### config.mk
export PLATFORM = ihp-sg13g2
export DESIGN_NAME = button_conditioner_flat
export DESIGN_NICKNAME = d
export VERILOG_FILES = /design/src/rtl/button_pkg.sv /design/src/rtl/button_conditioner_if.sv /design/src/rtl/button_channel.sv /design/src/rtl/button_conditioner.sv /design/src/flat_wrapper.sv
export SDC_FILE = /design/constraint.sdc
export NUM_CORES = 1
export LEC_CHECK = 0
export BUFFER_PORTS_ARGS = -buffer_cell sg13g2_buf_2
export CORE_MARGIN = 18
export CORE_UTILIZATION = 30
export CTS_CLUSTER_SIZE = 6
export DETAILED_ROUTE_END_ITERATION = 8
export PLACE_DENSITY = 0.51
export SLEW_MARGIN = 0
export SYNTH_ARGS = -nofsm -noshare
export SYNTH_HDL_FRONTEND = slang
export SYNTH_SLANG_ARGS = --single-unit
### constraint.sdc
create_clock -name clk -period 4.4 [get_ports clk]
set_clock_uncertainty 0.15 [all_clocks]
set_input_delay 0.88 -clock clk [delete_from_list [all_inputs] [get_ports clk]]
set_output_delay 0.88 -clock clk [all_outputs]
set_load 0.05 [all_outputs]
### src/rtl/button_pkg.sv
// Shared definitions for the push-button front end: hold-FSM encoding and
// the helper that sizes each per-channel counter.
package button_pkg;

    localparam int ST_W = 2;

    localparam logic [ST_W-1:0] ST_IDLE   = 2'd0;
    localparam logic [ST_W-1:0] ST_HELD   = 2'd1;
    localparam logic [ST_W-1:0] ST_LONG   = 2'd2;
    localparam logic [ST_W-1:0] ST_REPEAT = 2'd3;

    // Bits needed to hold the value max_count (never less than one bit).
    function automatic int cnt_width(input int unsigned max_count);
        return (max_count < 1) ? 1 : $clog2(max_count + 1);
    endfunction

endpackage

### src/rtl/button_conditioner_if.sv
// Pin-side and event-side signals of the button conditioner, one bit per channel.
interface button_conditioner_if
    import button_pkg::*;
#(
    parameter int N_BTN = 4
);
    // btn_in is asynchronous raw pin state; repeat_en is synchronous to clk.
    // Every event output is a single-cycle pulse; there is no back-pressure.
    logic [N_BTN-1:0]      btn_in;
    logic [N_BTN-1:0]      repeat_en;
    logic [N_BTN-1:0]      btn_level;
    logic [N_BTN-1:0]      press_pulse;
    logic [N_BTN-1:0]      release_pulse;
    logic [N_BTN-1:0]      long_press;
    logic [N_BTN-1:0]      repeat_pulse;
    logic [ST_W*N_BTN-1:0] state_dbg;

    modport master (
        output btn_in, repeat_en,
        input  btn_level, press_pulse, release_pulse, long_press, repeat_pulse, state_dbg
    );

    modport slave (
        input  btn_in, repeat_en,
        output btn_level, press_pulse, release_pulse, long_press, repeat_pulse, state_dbg
    );

endinterface

### src/rtl/button_channel.sv
// One button channel: synchroniser, debouncer and hold/auto-repeat FSM.
module button_channel
    import button_pkg::*;
#(
    parameter int SYNC_STAGES     = 2,
    parameter int DEBOUNCE_CYCLES = 1048575,
    parameter int HOLD_CYCLES     = 50000000,
    parameter int REPEAT_CYCLES   = 10000000
) (
    input  logic            clk,
    input  logic            rst_n,
    input  logic            btn_in,
    input  logic            repeat_en,
    output logic            btn_level,
    output logic            press_pulse,
    output logic            release_pulse,
    output logic            long_press,
    output logic            repeat_pulse,
    output logic [ST_W-1:0] state_dbg
);
    localparam int DW = cnt_width(DEBOUNCE_CYCLES);
    localparam int HW = cnt_width(HOLD_CYCLES);
    localparam int RW = cnt_width(REPEAT_CYCLES);

    localparam logic [DW-1:0] DEB_LAST  = DW'(DEBOUNCE_CYCLES - 1);
    localparam logic [HW-1:0] HOLD_LAST = HW'(HOLD_CYCLES - 1);
    localparam logic [RW-1:0] REP_LAST  = RW'(REPEAT_CYCLES - 1);

    logic [SYNC_STAGES-1:0] sync_q;
    logic                   synced;
    logic [DW-1:0]          deb_cnt;
    logic                   stable;
    logic                   accept;
    logic [ST_W-1:0]        state;
    logic [HW-1:0]          hold_cnt;
    logic [RW-1:0]          rep_cnt;

    assign synced    = sync_q[SYNC_STAGES-1];
    // The new level is taken on its DEBOUNCE_CYCLES-th consecutive differing cycle.
    assign accept    = (synced != stable) && (deb_cnt == DEB_LAST);
    assign btn_level = stable;
    assign state_dbg = state;

    always_ff @(posedge clk or negedge rst_n) begin
        if (!rst_n) begin
            sync_q <= '0;
        end else begin
            sync_q <= {sync_q[SYNC_STAGES-2:0], btn_in};
        end
    end

    always_ff @(posedge clk or negedge rst_n) begin
        if (!rst_n) begin
            deb_cnt <= '0;
            stable  <= 1'b0;
        end else if (synced == stable) begin
            deb_cnt <= '0;
        end else if (accept) begin
            stable  <= synced;
            deb_cnt <= '0;
        end else begin
            deb_cnt <= deb_cnt + DW'(1);
        end
    end

    always_ff @(posedge clk or negedge rst_n) begin
        if (!rst_n) begin
            state         <= ST_IDLE;
            hold_cnt      <= '0;
            rep_cnt       <= '0;
            press_pulse   <= 1'b0;
            release_pulse <= 1'b0;
            long_press    <= 1'b0;
            repeat_pulse  <= 1'b0;
        end else begin
            press_pulse   <= accept & synced;
            release_pulse <= accept & ~synced;
            long_press    <= 1'b0;
            repeat_pulse  <= 1'b0;
            // An accepted edge overrides any hold/repeat timing in the same cycle.
            if (accept) begin
                state    <= synced ? ST_HELD : ST_IDLE;
                hold_cnt <= '0;
                rep_cnt  <= '0;
            end else begin
                case (state)
                    ST_HELD: begin
                        if (hold_cnt == HOLD_LAST) begin
                            long_press <= 1'b1;
                            hold_cnt   <= '0;
                            rep_cnt    <= '0;
                            state      <= repeat_en ? ST_REPEAT : ST_LONG;
                        end else begin
                            hold_cnt <= hold_cnt + HW'(1);
                        end
                    end
                    ST_LONG: begin
                        if (repeat_en) begin
                            state   <= ST_REPEAT;
                            rep_cnt <= '0;
                        end
                    end
                    ST_REPEAT: begin
                        if (!repeat_en) begin
                            state   <= ST_LONG;
                            rep_cnt <= '0;
                        end else if (rep_cnt == REP_LAST) begin
                            repeat_pulse <= 1'b1;
                            rep_cnt      <= '0;
                        end else begin
                            rep_cnt <= rep_cnt + RW'(1);
                        end
                    end
                    default: begin
                    end
                endcase
            end
        end
    end

endmodule

### src/rtl/button_conditioner.sv
// Multi-channel push-button front end: N_BTN independent conditioned channels.
module button_conditioner
    import button_pkg::*;
#(
    parameter int N_BTN           = 4,
    parameter int SYNC_STAGES     = 2,
    parameter int DEBOUNCE_CYCLES = 1048575,
    parameter int HOLD_CYCLES     = 50000000,
    parameter int REPEAT_CYCLES   = 10000000
) (
    input logic                 clk,
    input logic                 rst_n,
    button_conditioner_if.slave bus
);
    logic [N_BTN-1:0]      level_w;
    logic [N_BTN-1:0]      press_w;
    logic [N_BTN-1:0]      release_w;
    logic [N_BTN-1:0]      long_w;
    logic [N_BTN-1:0]      repeat_w;
    logic [ST_W*N_BTN-1:0] state_w;

    if (SYNC_STAGES < 2 || DEBOUNCE_CYCLES < 1 || HOLD_CYCLES < 1 || REPEAT_CYCLES < 1)
    begin : g_param_check
        $error("button_conditioner: SYNC_STAGES must be >= 2 and all *_CYCLES >= 1");
    end

    for (genvar i = 0; i < N_BTN; i++) begin : g_ch
        button_channel #(
            .SYNC_STAGES    (SYNC_STAGES),
            .DEBOUNCE_CYCLES(DEBOUNCE_CYCLES),
            .HOLD_CYCLES    (HOLD_CYCLES),
            .REPEAT_CYCLES  (REPEAT_CYCLES)
        ) u_ch (
            .clk          (clk),
            .rst_n        (rst_n),
            .btn_in       (bus.btn_in[i]),
            .repeat_en    (bus.repeat_en[i]),
            .btn_level    (level_w[i]),
            .press_pulse  (press_w[i]),
            .release_pulse(release_w[i]),
            .long_press   (long_w[i]),
            .repeat_pulse (repeat_w[i]),
            .state_dbg    (state_w[ST_W*i +: ST_W])
        );
    end

    assign bus.btn_level     = level_w;
    assign bus.press_pulse   = press_w;
    assign bus.release_pulse = release_w;
    assign bus.long_press    = long_w;
    assign bus.repeat_pulse  = repeat_w;
    assign bus.state_dbg     = state_w;

endmodule
### src/flat_wrapper.sv
// flat-port wrapper written by rule: the top's interface ports become plain ports
module button_conditioner_flat import button_pkg::*;
#(
    parameter int N_BTN           = 4,
    parameter int SYNC_STAGES     = 2,
    parameter int DEBOUNCE_CYCLES = 1048575,
    parameter int HOLD_CYCLES     = 50000000,
    parameter int REPEAT_CYCLES   = 10000000
)
  (clk, rst_n, bus_btn_in, bus_repeat_en, bus_btn_level, bus_press_pulse, bus_release_pulse, bus_long_press, bus_repeat_pulse, bus_state_dbg);
  button_conditioner_if #(.N_BTN(N_BTN)) bus_i ();
  input logic clk;
  input logic rst_n;
  input wire logic [$bits(bus_i.btn_in)-1:0] bus_btn_in;
  input wire logic [$bits(bus_i.repeat_en)-1:0] bus_repeat_en;
  output wire logic [$bits(bus_i.btn_level)-1:0] bus_btn_level;
  output wire logic [$bits(bus_i.press_pulse)-1:0] bus_press_pulse;
  output wire logic [$bits(bus_i.release_pulse)-1:0] bus_release_pulse;
  output wire logic [$bits(bus_i.long_press)-1:0] bus_long_press;
  output wire logic [$bits(bus_i.repeat_pulse)-1:0] bus_repeat_pulse;
  output wire logic [$bits(bus_i.state_dbg)-1:0] bus_state_dbg;
  assign bus_i.btn_in = bus_btn_in;
  assign bus_i.repeat_en = bus_repeat_en;
  assign bus_btn_level = bus_i.btn_level;
  assign bus_press_pulse = bus_i.press_pulse;
  assign bus_release_pulse = bus_i.release_pulse;
  assign bus_long_press = bus_i.long_press;
  assign bus_repeat_pulse = bus_i.repeat_pulse;
  assign bus_state_dbg = bus_i.state_dbg;
  button_conditioner #(.N_BTN(N_BTN), .SYNC_STAGES(SYNC_STAGES), .DEBOUNCE_CYCLES(DEBOUNCE_CYCLES), .HOLD_CYCLES(HOLD_CYCLES), .REPEAT_CYCLES(REPEAT_CYCLES)) u_core (.clk(clk), .rst_n(rst_n), .bus(bus_i));
endmodule
### ihp-sg13g2_excerpts/config.mk
# Some lines of ihp-sg13g2/config.mk
# The design's config.mk overrides what is set with ?=.
export DONT_USE_CELLS += \
sg13g2_lgcp_1 \
sg13g2_sighold \
sg13g2_slgcp_1 \
sg13g2_dfrbp_2
export CORE_MARGIN ?= 17.5
export PLACE_DENSITY ?= 0.65
export MIN_ROUTING_LAYER    ?= Metal2
export MAX_ROUTING_LAYER    ?= Metal5
### ihp-sg13g2_excerpts/tech.lef
# Some lines of ihp-sg13g2/lef/sg13g2_tech.lef
LAYER Metal1
  TYPE ROUTING ;
  DIRECTION HORIZONTAL ;
  PITCH 0.42 ;
  WIDTH 0.16 ;
END Metal1
LAYER Metal2
  TYPE ROUTING ;
  DIRECTION VERTICAL ;
  PITCH 0.48 ;
  WIDTH 0.20 ;
END Metal2
LAYER Metal3
  TYPE ROUTING ;
  DIRECTION HORIZONTAL ;
  PITCH 0.42 ;
  WIDTH 0.20 ;
END Metal3
LAYER Metal4
  TYPE ROUTING ;
  DIRECTION VERTICAL ;
  PITCH 0.48 ;
  WIDTH 0.20 ;
END Metal4
LAYER Metal5
  TYPE ROUTING ;
  DIRECTION HORIZONTAL ;
  PITCH 0.42 ;
  WIDTH 0.20 ;
END Metal5
# Some lines of ihp-sg13g2/lef/sg13g2_stdcell.lef
SITE CoreSite
  CLASS CORE ;
  SIZE 0.48 BY 3.78 ;
END CoreSite
### ihp-sg13g2_excerpts/setRC.tcl
# Some lines of ihp-sg13g2/setRC.tcl
# Resistance in kohm and capacitance in pF, per um of wire. Final timing uses extracted values instead.
set_layer_rc -layer Metal2 -resistance 2.53519E-03 -capacitance 1.69121E-04
set_layer_rc -layer Metal3 -resistance 1.54329E-03 -capacitance 1.82832E-04
set_layer_rc -layer Metal4 -resistance 6.31424E-04 -capacitance 1.66454E-04
set_layer_rc -layer Metal5 -resistance 6.84051E-04 -capacitance 8.57431E-05
set_wire_rc -signal -resistance 2.07259E-03 -capacitance 1.73072E-04
set_wire_rc -clock -resistance 2.48603E-03 -capacitance 1.44812E-04
### ihp-sg13g2_excerpts/cells.lib
/* An excerpt, not the whole library; the values are those that the flow read. Cells: for some kinds
   of gate, the type with the most instances after synthesis of run 1. Some cells of the worst setup
   path after synthesis of run 1 are included. Some of that path's arcs have their delay table, with
   only the index points near the path's slews and loads. Where several tables fit an arc's edges,
   the slowest sets its delay; tables that set no delay on this path are left out. Other cells,
   attributes and tables are omitted. */
/* ihp-sg13g2/lib/sg13g2_stdcell_typ_1p20V_25C.lib */
library (sg13g2_stdcell_typ_1p20V_25C) {
  delay_model : table_lookup;
  capacitive_load_unit (1,pf);
  leakage_power_unit : "1pW";
  time_unit : "1ns";
  voltage_unit : "1V";
  input_threshold_pct_fall : 50;
  input_threshold_pct_rise : 50;
  nom_temperature : 25;
  nom_voltage : 1.2;
  output_threshold_pct_fall : 50;
  output_threshold_pct_rise : 50;
  slew_lower_threshold_pct_fall : 20;
  slew_lower_threshold_pct_rise : 20;
  slew_upper_threshold_pct_fall : 80;
  slew_upper_threshold_pct_rise : 80;
  operating_conditions (sg13g2_stdcell_typ_1p20V_25C) {
    process : 1;
    temperature : 25;
    voltage : 1.2;
  }
  lu_table_template (TIMING_DELAY_7x7ds1) {
    variable_1 : input_net_transition;
    variable_2 : total_output_net_capacitance;
  }
  cell (sg13g2_a21oi_1) {
    area : 9.072;
    pin (Y) {
      direction : "output";
      function : "!((A1*A2)+B1)";
      max_capacitance : 0.3;
      timing () {
        related_pin : "B1";
        timing_sense : negative_unate;
        timing_type : combinational;
        when : "(A1 * !A2)";
        cell_rise (TIMING_DELAY_7x7ds1) {
          index_1 ("0.0186, 0.0966");
          index_2 ("0.001, 0.0234");
          values ( \
            "0.0442518, 0.177882", \
            "0.0714742, 0.213119" \
          );
        }
      }
    }
    pin (A1) {
      direction : "input";
      capacitance : 0.00301392;
    }
    pin (A2) {
      direction : "input";
      capacitance : 0.00304949;
    }
    pin (B1) {
      direction : "input";
      capacitance : 0.00287829;
    }
  }
  cell (sg13g2_buf_1) {
    area : 7.2576;
    cell_leakage_power : 110.317;
    pin (X) {
      direction : "output";
      function : "A";
      max_capacitance : 0.3;
    }
    pin (A) {
      direction : "input";
      capacitance : 0.00226339;
    }
  }
  cell (sg13g2_buf_4) {
    area : 14.5152;
    pin (X) {
      direction : "output";
      function : "A";
      max_capacitance : 1.2;
      timing () {
        related_pin : "A";
        timing_sense : positive_unate;
        timing_type : combinational;
        cell_rise (TIMING_DELAY_7x7ds1) {
          index_1 ("0.0186, 0.0966");
          index_2 ("0.001, 0.0936");
          values ( \
            "0.0708627, 0.146472", \
            "0.112562, 0.189354" \
          );
        }
      }
    }
    pin (A) {
      direction : "input";
      capacitance : 0.00370215;
    }
  }
  cell (sg13g2_buf_8) {
    area : 23.5872;
    pin (X) {
      direction : "output";
      function : "A";
      max_capacitance : 2.4;
      timing () {
        related_pin : "A";
        timing_sense : positive_unate;
        timing_type : combinational;
        cell_rise (TIMING_DELAY_7x7ds1) {
          index_1 ("0.0186, 0.0966");
          index_2 ("0.001, 0.1872, 0.312");
          values ( \
            "0.0558704, 0.128711, 0.172578", \
            "0.0936785, 0.167695, 0.211413" \
          );
        }
      }
    }
    pin (A) {
      direction : "input";
      capacitance : 0.00856578;
    }
  }
  cell (sg13g2_dfrbpq_1) {
    area : 48.9888;
    cell_leakage_power : 510.516;
    pin (Q) {
      direction : "output";
      function : "IQ";
      max_capacitance : 0.3;
    }
    pin (CLK) {
      direction : "input";
      capacitance : 0.00276968;
    }
    pin (D) {
      direction : "input";
      capacitance : 0.00141962;
    }
    pin (RESET_B) {
      direction : "input";
      capacitance : 0.00508666;
    }
    ff (IQ,IQN) {
      clear : "RESET_B'";
      clocked_on : "CLK";
      next_state : "D";
    }
  }
  cell (sg13g2_nand3_1) {
    area : 9.072;
    pin (Y) {
      direction : "output";
      function : "!(A*B*C)";
      max_capacitance : 0.3;
      timing () {
        related_pin : "C";
        timing_sense : negative_unate;
        timing_type : combinational;
        cell_fall (TIMING_DELAY_7x7ds1) {
          index_1 ("0.0186, 0.0966");
          index_2 ("0.001, 0.0234");
          values ( \
            "0.0571511, 0.192513", \
            "0.0828929, 0.223763" \
          );
        }
      }
    }
    pin (A) {
      direction : "input";
      capacitance : 0.00287977;
    }
    pin (B) {
      direction : "input";
      capacitance : 0.00300949;
    }
    pin (C) {
      direction : "input";
      capacitance : 0.00297917;
    }
  }
  cell (sg13g2_nand4_1) {
    area : 10.8864;
    pin (Y) {
      direction : "output";
      function : "!(A*B*C*D)";
      max_capacitance : 0.3;
      timing () {
        related_pin : "D";
        timing_sense : negative_unate;
        timing_type : combinational;
        cell_fall (TIMING_DELAY_7x7ds1) {
          index_1 ("0.0186, 0.0966");
          index_2 ("0.001, 0.0234, 0.039");
          values ( \
            "0.0829563, 0.26089, 0.383439", \
            "0.108794, 0.289985, 0.412895" \
          );
        }
      }
    }
    pin (A) {
      direction : "input";
      capacitance : 0.00287103;
    }
    pin (B) {
      direction : "input";
      capacitance : 0.00301034;
    }
    pin (C) {
      direction : "input";
      capacitance : 0.00302907;
    }
    pin (D) {
      direction : "input";
      capacitance : 0.00299934;
    }
  }
  cell (sg13g2_nor2_1) {
    area : 7.2576;
    cell_leakage_power : 82.9235;
    pin (Y) {
      direction : "output";
      function : "!(A+B)";
      max_capacitance : 0.3;
    }
    pin (A) {
      direction : "input";
      capacitance : 0.00304068;
    }
    pin (B) {
      direction : "input";
      capacitance : 0.00291906;
    }
  }
  cell (sg13g2_nor2b_1) {
    area : 9.072;
    pin (Y) {
      direction : "output";
      function : "!(A+!B_N)";
      max_capacitance : 0.3;
      timing () {
        related_pin : "B_N";
        timing_sense : positive_unate;
        timing_type : combinational;
        cell_rise (TIMING_DELAY_7x7ds1) {
          index_1 ("0.0186, 0.0966, 0.174");
          index_2 ("0.001, 0.0234, 0.039");
          values ( \
            "0.0718906, 0.203199, 0.292994", \
            "0.105429, 0.236985, 0.327056", \
            "0.126989, 0.258726, 0.348764" \
          );
        }
      }
    }
    pin (A) {
      direction : "input";
      capacitance : 0.00292348;
    }
    pin (B_N) {
      direction : "input";
      capacitance : 0.00226593;
    }
  }
  cell (sg13g2_o21ai_1) {
    area : 9.072;
    pin (Y) {
      direction : "output";
      function : "!((A1+A2)*B1)";
      max_capacitance : 0.3;
      timing () {
        related_pin : "B1";
        timing_sense : negative_unate;
        timing_type : combinational;
        when : "(!A1 * A2)";
        cell_rise (TIMING_DELAY_7x7ds1) {
          index_1 ("0.0186, 0.0966");
          index_2 ("0.001, 0.0234");
          values ( \
            "0.0262113, 0.103863", \
            "0.049992, 0.147256" \
          );
        }
      }
    }
    pin (A1) {
      direction : "input";
      capacitance : 0.00337155;
    }
    pin (A2) {
      direction : "input";
      capacitance : 0.0033406;
    }
    pin (B1) {
      direction : "input";
      capacitance : 0.00320963;
    }
  }
}
# The excerpt's cells in the synthesized netlist of run 1
# lib_cell n area_um2
set synth_cell_usage {}
lappend synth_cell_usage {dfrbpq_1 316 15480.5}
lappend synth_cell_usage {nor2_1 224 1625.7}
lappend synth_cell_usage {buf_1 171 1241.0}
lappend synth_cell_usage {o21ai_1 117 1061.4}
lappend synth_cell_usage {nand3_1 94 852.8}
lappend synth_cell_usage {a21oi_1 93 843.7}
lappend synth_cell_usage {nand4_1 91 990.7}
lappend synth_cell_usage {buf_4 37 537.1}
lappend synth_cell_usage {nor2b_1 36 326.6}
lappend synth_cell_usage {buf_8 12 283.0}
lappend synth_cell_usage {{types not in the excerpt (25)} 832 8926.4}
lappend synth_cell_usage {{all cells} 2023 32168.9}

# Slew, load and delay along the worst setup path after synthesis of run 1
# No wires, ideal clock.
dict set report synth_launch {
  path_kind {input to register}
  input_arrival_ns 0.8800
}
# lib_cell arc edge_in_out in_slew_ns load_pF arc_delay_ns out_arrival_ns
set synth_path_arcs {}
lappend synth_path_arcs {nand3_1 {C -> Y} {rise -> fall} 0.0000 0.0022 0.0584 0.9384}
lappend synth_path_arcs {buf_1 {A -> X} {fall -> fall} 0.0525 0.0232 0.1222 1.0606}
lappend synth_path_arcs {a21oi_1 {B1 -> Y} {fall -> rise} 0.0793 0.0098 0.1207 1.1812}
lappend synth_path_arcs {nor2b_1 {B_N -> Y} {rise -> rise} 0.1146 0.0039 0.1272 1.3085}
lappend synth_path_arcs {buf_4 {A -> X} {rise -> rise} 0.0570 0.0238 0.1102 1.4186}
lappend synth_path_arcs {buf_8 {A -> X} {rise -> rise} 0.0421 0.0310 0.0791 1.4977}
lappend synth_path_arcs {nand4_1 {D -> Y} {rise -> fall} 0.0299 0.0031 0.1036 1.6013}
lappend synth_path_arcs {o21ai_1 {B1 -> Y} {fall -> rise} 0.0785 0.0014 0.0462 1.6474}
dict set report synth_capture {
  t_arrival_ns 1.6474
  required_time_ns 4.1229
  slack_ns 2.4755
}

==> impl_metrics.py, run 1 <==
metrics = {
    "outcome": {
        "status": "completed",
    },
    "logic_synthesis": {
        "synth.yosys.warnings": 1,
        "syn_area_sq_um": 32170,
        "avgSynthCellArea_sq_um": 15.90,
        "synth.yosys.seq_area_share": 0.4812,
        "syn_nets": 2033,
        "synth_top_cell_by_area": "dfrbpq_1",
        "ys_ff_latch": 316,
        "synthCells": 2023,
        "ys_types": 35,
        "synth.area.top_cells": "dfrbpq_1, nor2_1, xor2_1",
        "synth_top_area_share": 0.4812,
    },
    "cts": {
        "cts_resized": 0,
        "clkLatencyLatePin_ns": 0.29,
        "ctsHoldBuffers": 0,
        "cts_buffers": 62,
        "htreeDepth": 3,
        "clockRootBuffer": "buf_16",
        "cts_setup_buffers": 0,
        "clockBufferDepth": 3,
        "cts_tree": "built",
        "clock-sinks": 316,
        "clk_pin_slew_ns": 0.02,
    },
    "detailed_routing": {
        "initialDrtViolationCount": 500,
        "antenna_left": 0,
        "viasPerCell": 6.571,
        "drc": 0,
        "finalWirelength_microns": 48930,
        "drt_first_pass_iters": 4,
        "vias": 12649,
        "wl_per_cell_microns": 25.42,
    },
    "global_routing": {
        "metal2_usage": 0.1195,
        "groute.usage.overall": 0.04888,
        "busiest_layer": "Metal2",
        "grt_pass1_wl_microns": 81800,
        "grt.overflow.total": 0,
        "grt.metal4_usage": 0.0002554,
        "grt_max_degree": 9,
        "global_route.usage.metal3": 0.07961,
        "grt_antenna_before_repair": 0,
        "first_global_vias": 13029,
    },
    "timing": {
        "drv_fanout": 0,
        "rsz0062_at_grt": "false",
        "fmax_mhz": 419.8,
        "hold_viol": 0,
        "slew_headroom": 0.7926,
        "worst_pin_slew_ns": 0.5200,
        "finalSetupTns_ns": 0,
        "period_needed_ns": 2.382,
        "fin_crit_sh": 0.5413,
        "maxSlewViolCount": 0,
        "finalSetupViolCount": 0,
    },
    "pwr": {
        "p_clk_frac": 0.435,
        "seqPwrFrac": 0.549,
        "p_leak_nw": 4727,
        "netSwitchingPower_mw": 1.050,
        "totalPowerFinal_mw": 7.132,
        "p_sw_frac": 0.1473,
        "power.internal_mw": 6.077,
        "p_comb_frac": 0.016,
        "power_density_nw_per_um2": 214.0,
        "ir_drop_v": 0.002598,
    },
    "placed_design": {
        "hpwlAfterDp_microns": 35110,
        "port_buffers": 37,
        "place_congestion": 0.4406,
    },
    "final_layout": {
        "finalNetCount": 1933,
        "antenna_cells": 0,
        "fillers": 6909,
        "ff_latch_area_sq_um": 15480,
        "drive_above_1_share": 0.06442,
        "area_growth_pct": 3.593,
        "multi_input_area_sq_um": 13350,
    },
    "floorplan": {
        "start_util": 0.3027,
        "core-area_sq_um": 106300,
        "die_y_microns": 363.5,
        "fp-row-count": 86,
        "io_pins": 38,
        "dieArea_sq_um": 132100,
        "die_w_microns": 363.5,
        "taps": 0,
    },
    "flow_run": {
        "maxCapViolCount": 0,
    },
    "critical_path": {
        "path_max_fanout": 8,
        "arrival_ns": 2.38,
        "critPathKind": "primary input to flip-flop",
        "critPathCaptureType": "flip-flop",
        "crit_required_ns": 4.40,
        "start_kind": "primary input",
    },
    "worst_hold_path": {
        "hold_class": "flip-flop to flip-flop",
    },
}
-- stage by stage --
step	hold WS, ns	util	setup slack, ns	cell area (sq um)	cells
after detailed placement	0.03716	0.2858	1.727	30370	1859
after CTS	0.04349	0.3136	2.064	33330	1925
final	0.04244	0.3136	2.018	33330	1925
after global routing	0.04870	0.3136	1.880	33330	1925
after floorplan	0.03358	-	2.476	32170	2023
after global placement	0.03468	0.2858	1.820	30370	1859
-- synth_stat cells --
cell type	n
dfrbpq_1	316
nor2_1	224
buf_1	171
nand2_1	151
o21ai_1	117
buf_2	100
nand3_1	94
a21oi_1	93
nand4_1	91
xor2_1	90
xnor2_1	62
inv_1	60
nor3_1	55
and2_1	43
a21o_1	41
buf_4	37
nor2b_1	36
and4_1	35
nor4_1	34
nand2b_1	31
and3_1	20
nand3b_1	20
or3_1	16
or4_1	16
nor4_2	13
a22oi_1	12
buf_8	12
or2_1	11
a221oi_1	10
mux2_1	4
nor3_2	4
buf_16	1
nand2_2	1
or2_2	1
or3_2	1
-- routing by layer --
metal   up-vias  routed length [microns]
Metal5        -                        0
Metal4        0                      524
Metal3       99                    21880
Metal2     5774                    26530
Metal1     6776                        -
-- sequential cells by signal, summed over array words and instances (netlist names) --
register and flops:
u_core.g_ch.u_ch.state_dbg 8, u_core.g_ch.u_ch.hold_cnt 104, u_core.g_ch.u_ch.rep_cnt 96, u_core.g_ch.u_ch.release_pulse 4
u_core.g_ch.u_ch.deb_cnt 80, u_core.g_ch.u_ch.press_pulse 4, u_core.g_ch.u_ch.repeat_pulse 4, u_core.g_ch.u_ch.btn_level 4
u_core.g_ch.u_ch.long_press 4, u_core.g_ch.u_ch.sync_q 8
-- final timing paths --
path	cells after the start	endpoint	start	slack, ns
min in group asynchronous	2	u_core.g_ch[3].u_ch.rep_cnt[17]$_DFFE_PN0P_	rst_n	0.79
min reg2reg	0	u_core.g_ch[2].u_ch.sync_q[1]$_DFF_PN0_	u_core.g_ch[2].u_ch.sync_q[0]$_DFF_PN0_	0.04
max	7	u_core.g_ch[2].u_ch.rep_cnt[12]$_DFFE_PN0P_	bus_repeat_en[2]	2.02
min	0	u_core.g_ch[2].u_ch.sync_q[1]$_DFF_PN0_	u_core.g_ch[2].u_ch.sync_q[0]$_DFF_PN0_	0.04
max in group asynchronous	5	u_core.g_ch[3].u_ch.deb_cnt[9]$_DFF_PN0_	rst_n	2.37
max reg2reg	10	u_core.g_ch[3].u_ch.hold_cnt[13]$_DFFE_PN0P_	u_core.g_ch[3].u_ch.deb_cnt[14]$_DFF_PN0_	2.13
-- cells by family after synthesis --
logic type / after synthesis / synth area share
AO/OA/AOI/OAI: 273 / 0.08397
multiplexers: 4 / 0.002256
XOR/XNOR: 152 / 0.06859
buffers and inverters: 381 / 0.1038
AND/OR/NAND/NOR: 897 / 0.2601
flip-flops: 316 / 0.4812
-- worst max-delay path, cell delays in order --
cell,delay [ns]
buf_2,0.07
nand3_1,0.28
a21oi_1,0.34
nor2b_1,0.35
buf_1,0.22
nand4_1,0.15
o21ai_1,0.07
-- cells in the final DEF (no fill, tap or decap), types with 4 or more instances in the layout --
cell type  instances
nor4_1            34
a221oi_1          10
nor3_2             4
o21ai_1          117
buf_2             37
and4_1            35
a21oi_1           93
or4_1             16
nand3b_1          20
dfrbpq_1         316
buf_1            119
xnor2_1           62
a21o_1            41
mux2_1             4
buf_16            65
nand2_1          151
nand4_1           91
nor2_1           224
a22oi_1           12
nor3_1            55
nor2b_1           36
and2_1            43
nand3_1           94
or3_1             16
inv_1             60
or2_1             11
xor2_1            90
and3_1            20
nor4_2            13
nand2b_1          31
-- final cells by class --
class,instances,area share
Sequential cell,316,0.4645
Inverter,60,0.009800
Timing Repair Buffer,157,0.03642
Multi-Input combinational cell,1326,0.4006
Clock buffer,65,0.08847
Clock inverter,1,0.0002178
-- power by group through the flow --
| stage | Sequential [mW] | Clock (mW) | Combinational (mW) |
|---|---|---|---|
| 3_5_place_dp | 3.95 | 0 | 0.117 |
| 5_1_grt | 3.92 | 3.27 | 0.130 |
| 4_1_cts | 3.92 | 3.15 | 0.118 |
| 3_3_place_gp | 3.95 | 0 | 0.115 |
| 2_1_floorplan | 3.94 | 0 | 0.0705 |
| 6_report | 3.92 | 3.10 | 0.114 |
(Power assumes the default switching activity.)
==> run 2: changes to the inputs <==
--- a/config.mk
+++ b/config.mk
@@ -10,7 +10,7 @@
 export CORE_UTILIZATION = 30
 export CTS_CLUSTER_SIZE = 6
 export DETAILED_ROUTE_END_ITERATION = 8
-export PLACE_DENSITY = 0.51
+export PLACE_DENSITY = 0.52
 export SLEW_MARGIN = 0
 export SYNTH_ARGS = -nofsm -noshare
 export SYNTH_HDL_FRONTEND = slang
==> constraint.sdc (replaced) <==
create_clock -name clk -period 2.15 [get_ports clk]
set_clock_uncertainty 0.15 [all_clocks]
set_input_delay 0.43 -clock clk [delete_from_list [all_inputs] [get_ports clk]]
set_output_delay 0.43 -clock clk [all_outputs]
set_load 0.05 [all_outputs]
==> run 2 against run 1 <==
Compared with the run above: final cell count grew 2.0%; worst setup slack got worse by 1.7 ns; global-route usage barely moved; hold slack worse by 0.0012 ns; clock power rose by 110%; clock-buffer cell count stayed put; via count is 0.72% higher; power increased by 110%; sequential power rose by 100%.
==> impl_metrics.py, run 2 (synthesis results as in run 1) <==
metrics = {
    "outcome": {
        "status": "completed",
    },
    "placed_design": {
        "placedCellCount": 1898,
        "place_congestion": 0.4389,
        "dpl_cell_area_sq_um": 30710,
        "port_buffers": 37,
        "hpwlAfterDp_microns": 36170,
    },
    "detailed_routing": {
        "vias": 12740,
        "dr_wl_metal3_microns": 22780,
        "wl_per_cell_microns": 25.33,
        "drc": 0,
        "wl_metal4_microns": 460,
        "initialDrtViolationCount": 460,
        "antenna_left": 0,
        "metal2_length_microns": 26510,
        "finalWirelength_microns": 49750,
        "viasPerCell": 6.487,
        "drt_first_pass_iters": 4,
    },
    "timing": {
        "hold_ws_ns": 0.04127,
        "drv_fanout": 0,
        "finalSetupViolCount": 0,
        "fmax_mhz": 533.4,
        "slew_headroom": 0.7838,
        "hold_viol": 0,
        "maxSlewViolCount": 0,
        "fin_crit_sh": 0.8720,
        "rsz0062_at_grt": "false",
        "period_needed_ns": 1.875,
        "finalSetupTns_ns": 0,
        "worst_pin_slew_ns": 0.5421,
    },
    "cts": {
        "ctsHoldBuffers": 0,
        "cts_buffers": 62,
        "cts_resized": 0,
        "cts_setup_buffers": 0,
        "clock-sinks": 316,
        "htreeDepth": 3,
        "clk_pin_slew_ns": 0.02,
        "clkLatencyLatePin_ns": 0.29,
        "clockBufferDepth": 3,
        "clockRootBuffer": "buf_16",
        "cts_tree": "built",
    },
    "final_layout": {
        "drive_above_1_share": 0.07077,
        "regMostFlops": "u_core.g_ch.u_ch.hold_cnt",
        "antenna_cells": 0,
        "multi_input_area_sq_um": 13350,
        "fillers": 6860,
        "fin_util": 0.3168,
        "finalNetCount": 1972,
        "top_regs": "u_core.g_ch.u_ch.hold_cnt (104), u_core.g_ch.u_ch.rep_cnt (96), u_core.g_ch.u_ch.deb_cnt (80)",
        "final_common_cell": "dfrbpq_1",
        "mostFrequentLayoutCells": "dfrbpq_1, nor2_1, nand2_1, buf_1, o21ai_1",
        "layout.cells.non_filler": 1964,
        "ff_latch_area_sq_um": 15480,
        "fin_area_sq_um": 33660,
        "area_growth_pct": 4.648,
        "largest_reg_flops": 104,
    },
    "global_routing": {
        "first_global_vias": 13171,
        "grt_antenna_before_repair": 0,
        "grt.overflow.total": 0,
        "groute.usage.overall": 0.04916,
        "grt_max_degree": 9,
        "grt_pass1_wl_microns": 81870,
    },
    "pwr": {
        "ir_drop_v": 0.01085,
        "power_density_nw_per_um2": 434.5,
        "p_leak_nw": 4711,
    },
    "floorplan": {
        "core-area_sq_um": 106300,
        "io_pins": 38,
        "dieArea_sq_um": 132100,
        "die_y_microns": 363.5,
        "start_util": 0.3027,
        "die_w_microns": 363.5,
        "taps": 0,
        "fp-row-count": 86,
    },
    "critical_path": {
        "critPathKind": "flip-flop to flip-flop",
        "path_max_fanout": 8,
        "start_kind": "flip-flop",
        "arrival_ns": 1.89,
        "crit_required_ns": 2.17,
        "critPathCaptureType": "flip-flop",
    },
    "worst_hold_path": {
        "hold_class": "flip-flop to flip-flop",
    },
    "flow_run": {
        "maxCapViolCount": 0,
    },
}
-- run 2: cell count changes in the layout (fill, tap and decap cells not counted) --
| cell | delta |
|---|---|
| buf_1 | +24 |
| buf_2 | +13 |
| buf_8 | +2 |
-- run 2: per-stage QoR --
stage	power [mW]	setup slack, ns
final	14.63	0.2751
after global placement	8.326	0.2871
after global routing	14.98	0.09330
after floorplan	8.205	0.4750
after detailed placement	8.331	0.2535
after CTS	14.72	0.2523
-- run 2: worst paths after layout --
| check | from | end | slack (ns) | cells past startpoint |
|---|---|---|---|---|
| worst min-delay path | u_core.g_ch[2].u_ch.sync_q[0]$_DFF_PN0_ | u_core.g_ch[2].u_ch.sync_q[1]$_DFF_PN0_ | 0.04 | 0 |
| max in group asynchronous | rst_n | u_core.g_ch[3].u_ch.rep_cnt[11]$_DFFE_PN0P_ | 0.87 | 4 |
| min in group asynchronous | rst_n | u_core.g_ch[2].u_ch.deb_cnt[19]$_DFF_PN0_ | 0.35 | 2 |
| worst max-delay path | u_core.g_ch[2].u_ch.hold_cnt[0]$_DFFE_PN0P_ | u_core.g_ch[2].u_ch.rep_cnt[14]$_DFFE_PN0P_ | 0.28 | 7 |
| worst min register to register | u_core.g_ch[2].u_ch.sync_q[0]$_DFF_PN0_ | u_core.g_ch[2].u_ch.sync_q[1]$_DFF_PN0_ | 0.04 | 0 |
| worst max register to register | u_core.g_ch[2].u_ch.hold_cnt[0]$_DFFE_PN0P_ | u_core.g_ch[2].u_ch.rep_cnt[14]$_DFFE_PN0P_ | 0.28 | 7 |
-- run 2: area by class of cell --
class                   count  area share
multi-input cells        1326      0.3965
flip-flops and latches    316      0.4598
repair buffers            196     0.04614
clock inverters             1   0.0002156
inverters                  60    0.009701
clock buffers              65     0.08758
-- run 2: critical path: stages (launching register included) --
cell and delay [ns]:
dfrbpq_1 0.23, nand4_1 0.29, nor4_2 0.25, and3_1 0.25, a221oi_1 0.16, buf_1 0.19, a21o_1 0.14, a21o_1 0.11
-- run 2: layer usage --
metal / global-route usage / up-vias / share of wire
Metal1: - / 6853 / -
Metal2: 0.1183 / 5778 / 0.53
Metal3: 0.08167 / 109 / 0.46
Metal4: 0.00009576 / 0 / 0.0092
Metal5: 0 / - / 0
-- run 2: power breakdown --
| part | internal, mW | switching, mW | total, mW |
|---|---|---|---|
| combinational | 0.0760 | 0.172 | 0.248 |
| clock | 4.38 | 1.97 | 6.36 |
| sequential | 7.99 | 0.0319 | 8.02 |
| total | 12.4 | 2.17 | 14.6 |
==> run 3: changes to the inputs <==
--- a/config.mk
+++ b/config.mk
@@ -11,6 +11,7 @@
 export CTS_CLUSTER_SIZE = 6
 export DETAILED_ROUTE_END_ITERATION = 8
 export PLACE_DENSITY = 0.52
+export RECOVER_POWER = 25
 export SLEW_MARGIN = 0
 export SYNTH_ARGS = -nofsm -noshare
 export SYNTH_HDL_FRONTEND = slang
==> run 3 against run 2 <==
Compared with the run above: power barely moved; first-iteration DRC count rose by 7.4%; routed wire length about the same; worst setup slack is essentially flat; cell area fell by 0.14%; sequential power about the same; critical path depth is the same; sequential share of layout area grew 0.065 points; core utilization about the same; global-route usage unchanged; critical endpoint is now u_core.g_ch[0].u_ch.rep_cnt[19]$_DFFE_PN0P_.
==> impl_metrics.py, run 3 (synthesis results as in run 1) <==
metrics = {
    "critical_path": {
        "arrival_ns": 1.90,
        "crit_buf_inv": 1,
        "path_cells": "nand4_1, or3_1, nor4_2, a221oi_1, buf_2, a21o_1, a21o_1",
        "path_max_fanout": 8,
        "slowest_stage": "a221oi_1",
        "critPathKind": "flip-flop to flip-flop",
        "cp_top_family": "simple AND/OR/NAND/NOR gates",
        "crit_path_frequent_cell": "a21o_1",
        "start_kind": "flip-flop",
        "crit_required_ns": 2.17,
        "critPathCaptureType": "flip-flop",
        "cpPeakStageDelay_ns": 0.28,
    },
    "pwr": {
        "p_comb_frac": 0.017,
        "seqPwrFrac": 0.548,
        "netSwitchingPower_mw": 2.173,
        "power_density_nw_per_um2": 434.9,
        "p_clk_frac": 0.435,
        "p_sw_frac": 0.1487,
        "p_leak_nw": 4712,
        "ir_drop_v": 0.01084,
        "power.internal_mw": 12.44,
    },
    "placed_design": {
        "dpl_worst_slack_ns": 0.2535,
        "hpwlAfterDp_microns": 36170,
        "port_buffers": 37,
        "place_congestion": 0.4389,
    },
    "floorplan": {
        "fp-row-count": 86,
        "die_y_microns": 363.5,
        "start_util": 0.3027,
        "dieArea_sq_um": 132100,
        "core-area_sq_um": 106300,
        "die_w_microns": 363.5,
        "io_pins": 38,
        "taps": 0,
    },
    "cts": {
        "cts_setup_buffers": 0,
        "cts_buffers": 62,
        "htreeDepth": 3,
        "ctsHoldBuffers": 0,
        "clockBufferDepth": 3,
        "clkLatencyLatePin_ns": 0.29,
        "clk_pin_slew_ns": 0.02,
        "cts_resized": 0,
        "clockRootBuffer": "buf_16",
        "cts_tree": "built",
        "clock-sinks": 316,
    },
    "final_layout": {
        "mostFrequentLayoutCells": "dfrbpq_1, nor2_1, buf_1, nand2_1, o21ai_1",
        "regMostFlops": "u_core.g_ch.u_ch.hold_cnt",
        "fin_util": 0.3164,
        "antenna_cells": 0,
        "ff_latch_area_sq_um": 15480,
        "fillers": 6867,
        "area_growth_pct": 4.501,
        "drive_above_1_share": 0.06568,
        "finalNetCount": 1972,
        "largest_reg_flops": 104,
        "multi_input_area_sq_um": 13350,
        "final_common_cell": "dfrbpq_1",
        "top_regs": "u_core.g_ch.u_ch.hold_cnt (104), u_core.g_ch.u_ch.rep_cnt (96), u_core.g_ch.u_ch.deb_cnt (80)",
    },
    "timing": {
        "fmax_mhz": 533.3,
        "hold_viol": 0,
        "drv_fanout": 0,
        "fin_crit_sh": 0.8722,
        "finalSetupViolCount": 0,
        "period_needed_ns": 1.875,
        "rsz0062_at_grt": "false",
        "maxSlewViolCount": 0,
        "setup_slack_ns": 0.2748,
        "slew_headroom": 0.7812,
        "finalSetupTns_ns": 0,
        "worst_pin_slew_ns": 0.5487,
    },
    "detailed_routing": {
        "wl_per_cell_microns": 25.35,
        "dr_wl_metal3_microns": 22850,
        "initialDrtViolationCount": 494,
        "viasPerCell": 6.502,
        "finalWirelength_microns": 49780,
        "antenna_left": 0,
        "drc": 0,
        "wl_metal4_microns": 469,
        "metal2_length_microns": 26460,
        "drt_first_pass_iters": 4,
        "vias": 12769,
        "dr.max_layer_used": "Metal4",
    },
    "global_routing": {
        "first_global_vias": 13171,
        "grt_antenna_before_repair": 0,
        "groute.usage.overall": 0.04916,
        "grt.overflow.total": 0,
        "grt_pass1_wl_microns": 81870,
        "grt_max_degree": 9,
    },
    "outcome": {
        "status": "completed",
    },
    "worst_hold_path": {
        "hold_class": "flip-flop to flip-flop",
    },
    "flow_run": {
        "maxCapViolCount": 0,
    },
}
## run 3: cell type report
type                    instances  area share
flip-flops and latches        316      0.4605
multi-input cells            1326      0.3971
clock buffers                  65     0.08771
repair buffers                196     0.04480
inverters                      60    0.009715
clock inverters                 1   0.0002159
## run 3: per-layer routing
layer | up-vias | GRT usage
Metal1 | 6856 | -
Metal2 | 5801 | 0.1183
Metal3 | 112 | 0.08167
Metal4 | 0 | 0.00009576
Metal5 | - | 0
## run 3: through the flow
stage	power, mW	instances	cell area (sq um)	hold WS (ns)
final	14.62	1964	33620	0.04127
after detailed placement	8.331	1898	30710	0.03564
after global routing	14.98	1964	33620	0.01064
after global placement	8.326	1898	30710	0.03553
after floorplan	8.205	2023	32170	0.03358
after CTS	14.72	1964	33660	0.01197
## run 3: final timing paths
path | start | to | slack (ns) | cells past startpoint
worst min-delay path | u_core.g_ch[2].u_ch.sync_q[0]$_DFF_PN0_ | u_core.g_ch[2].u_ch.sync_q[1]$_DFF_PN0_ | 0.04 | 0
worst max register to register | u_core.g_ch[0].u_ch.hold_cnt[14]$_DFFE_PN0P_ | u_core.g_ch[0].u_ch.rep_cnt[19]$_DFFE_PN0P_ | 0.27 | 7
worst min register to register | u_core.g_ch[2].u_ch.sync_q[0]$_DFF_PN0_ | u_core.g_ch[2].u_ch.sync_q[1]$_DFF_PN0_ | 0.04 | 0
max in group asynchronous | rst_n | u_core.g_ch[1].u_ch.sync_q[1]$_DFF_PN0_ | 0.73 | 5
worst max-delay path | u_core.g_ch[0].u_ch.hold_cnt[14]$_DFFE_PN0P_ | u_core.g_ch[0].u_ch.rep_cnt[19]$_DFFE_PN0P_ | 0.27 | 7
min in group asynchronous | rst_n | u_core.g_ch[3].u_ch.sync_q[0]$_DFF_PN0_ | 0.52 | 2
## run 3: power groups by stage
| stage | sequential (mW) | combinational [mW] | clock [mW] |
|---|---|---|---|
| 4_1_cts | 8.02 | 0.254 | 6.45 |
| 5_1_grt | 8.02 | 0.276 | 6.68 |
| 2_1_floorplan | 8.06 | 0.144 | 0 |
| 3_5_place_dp | 8.08 | 0.253 | 0 |
| 3_3_place_gp | 8.08 | 0.249 | 0 |
| 6_report | 8.02 | 0.243 | 6.36 |
## run 3: worst register-to-register path: stages, from the launching register on
cell and delay (ns):
dfrbpq_1 0.22, nand4_1 0.19, or3_1 0.27, nor4_2 0.23, a221oi_1 0.28, buf_2 0.19
a21o_1 0.12, a21o_1 0.11
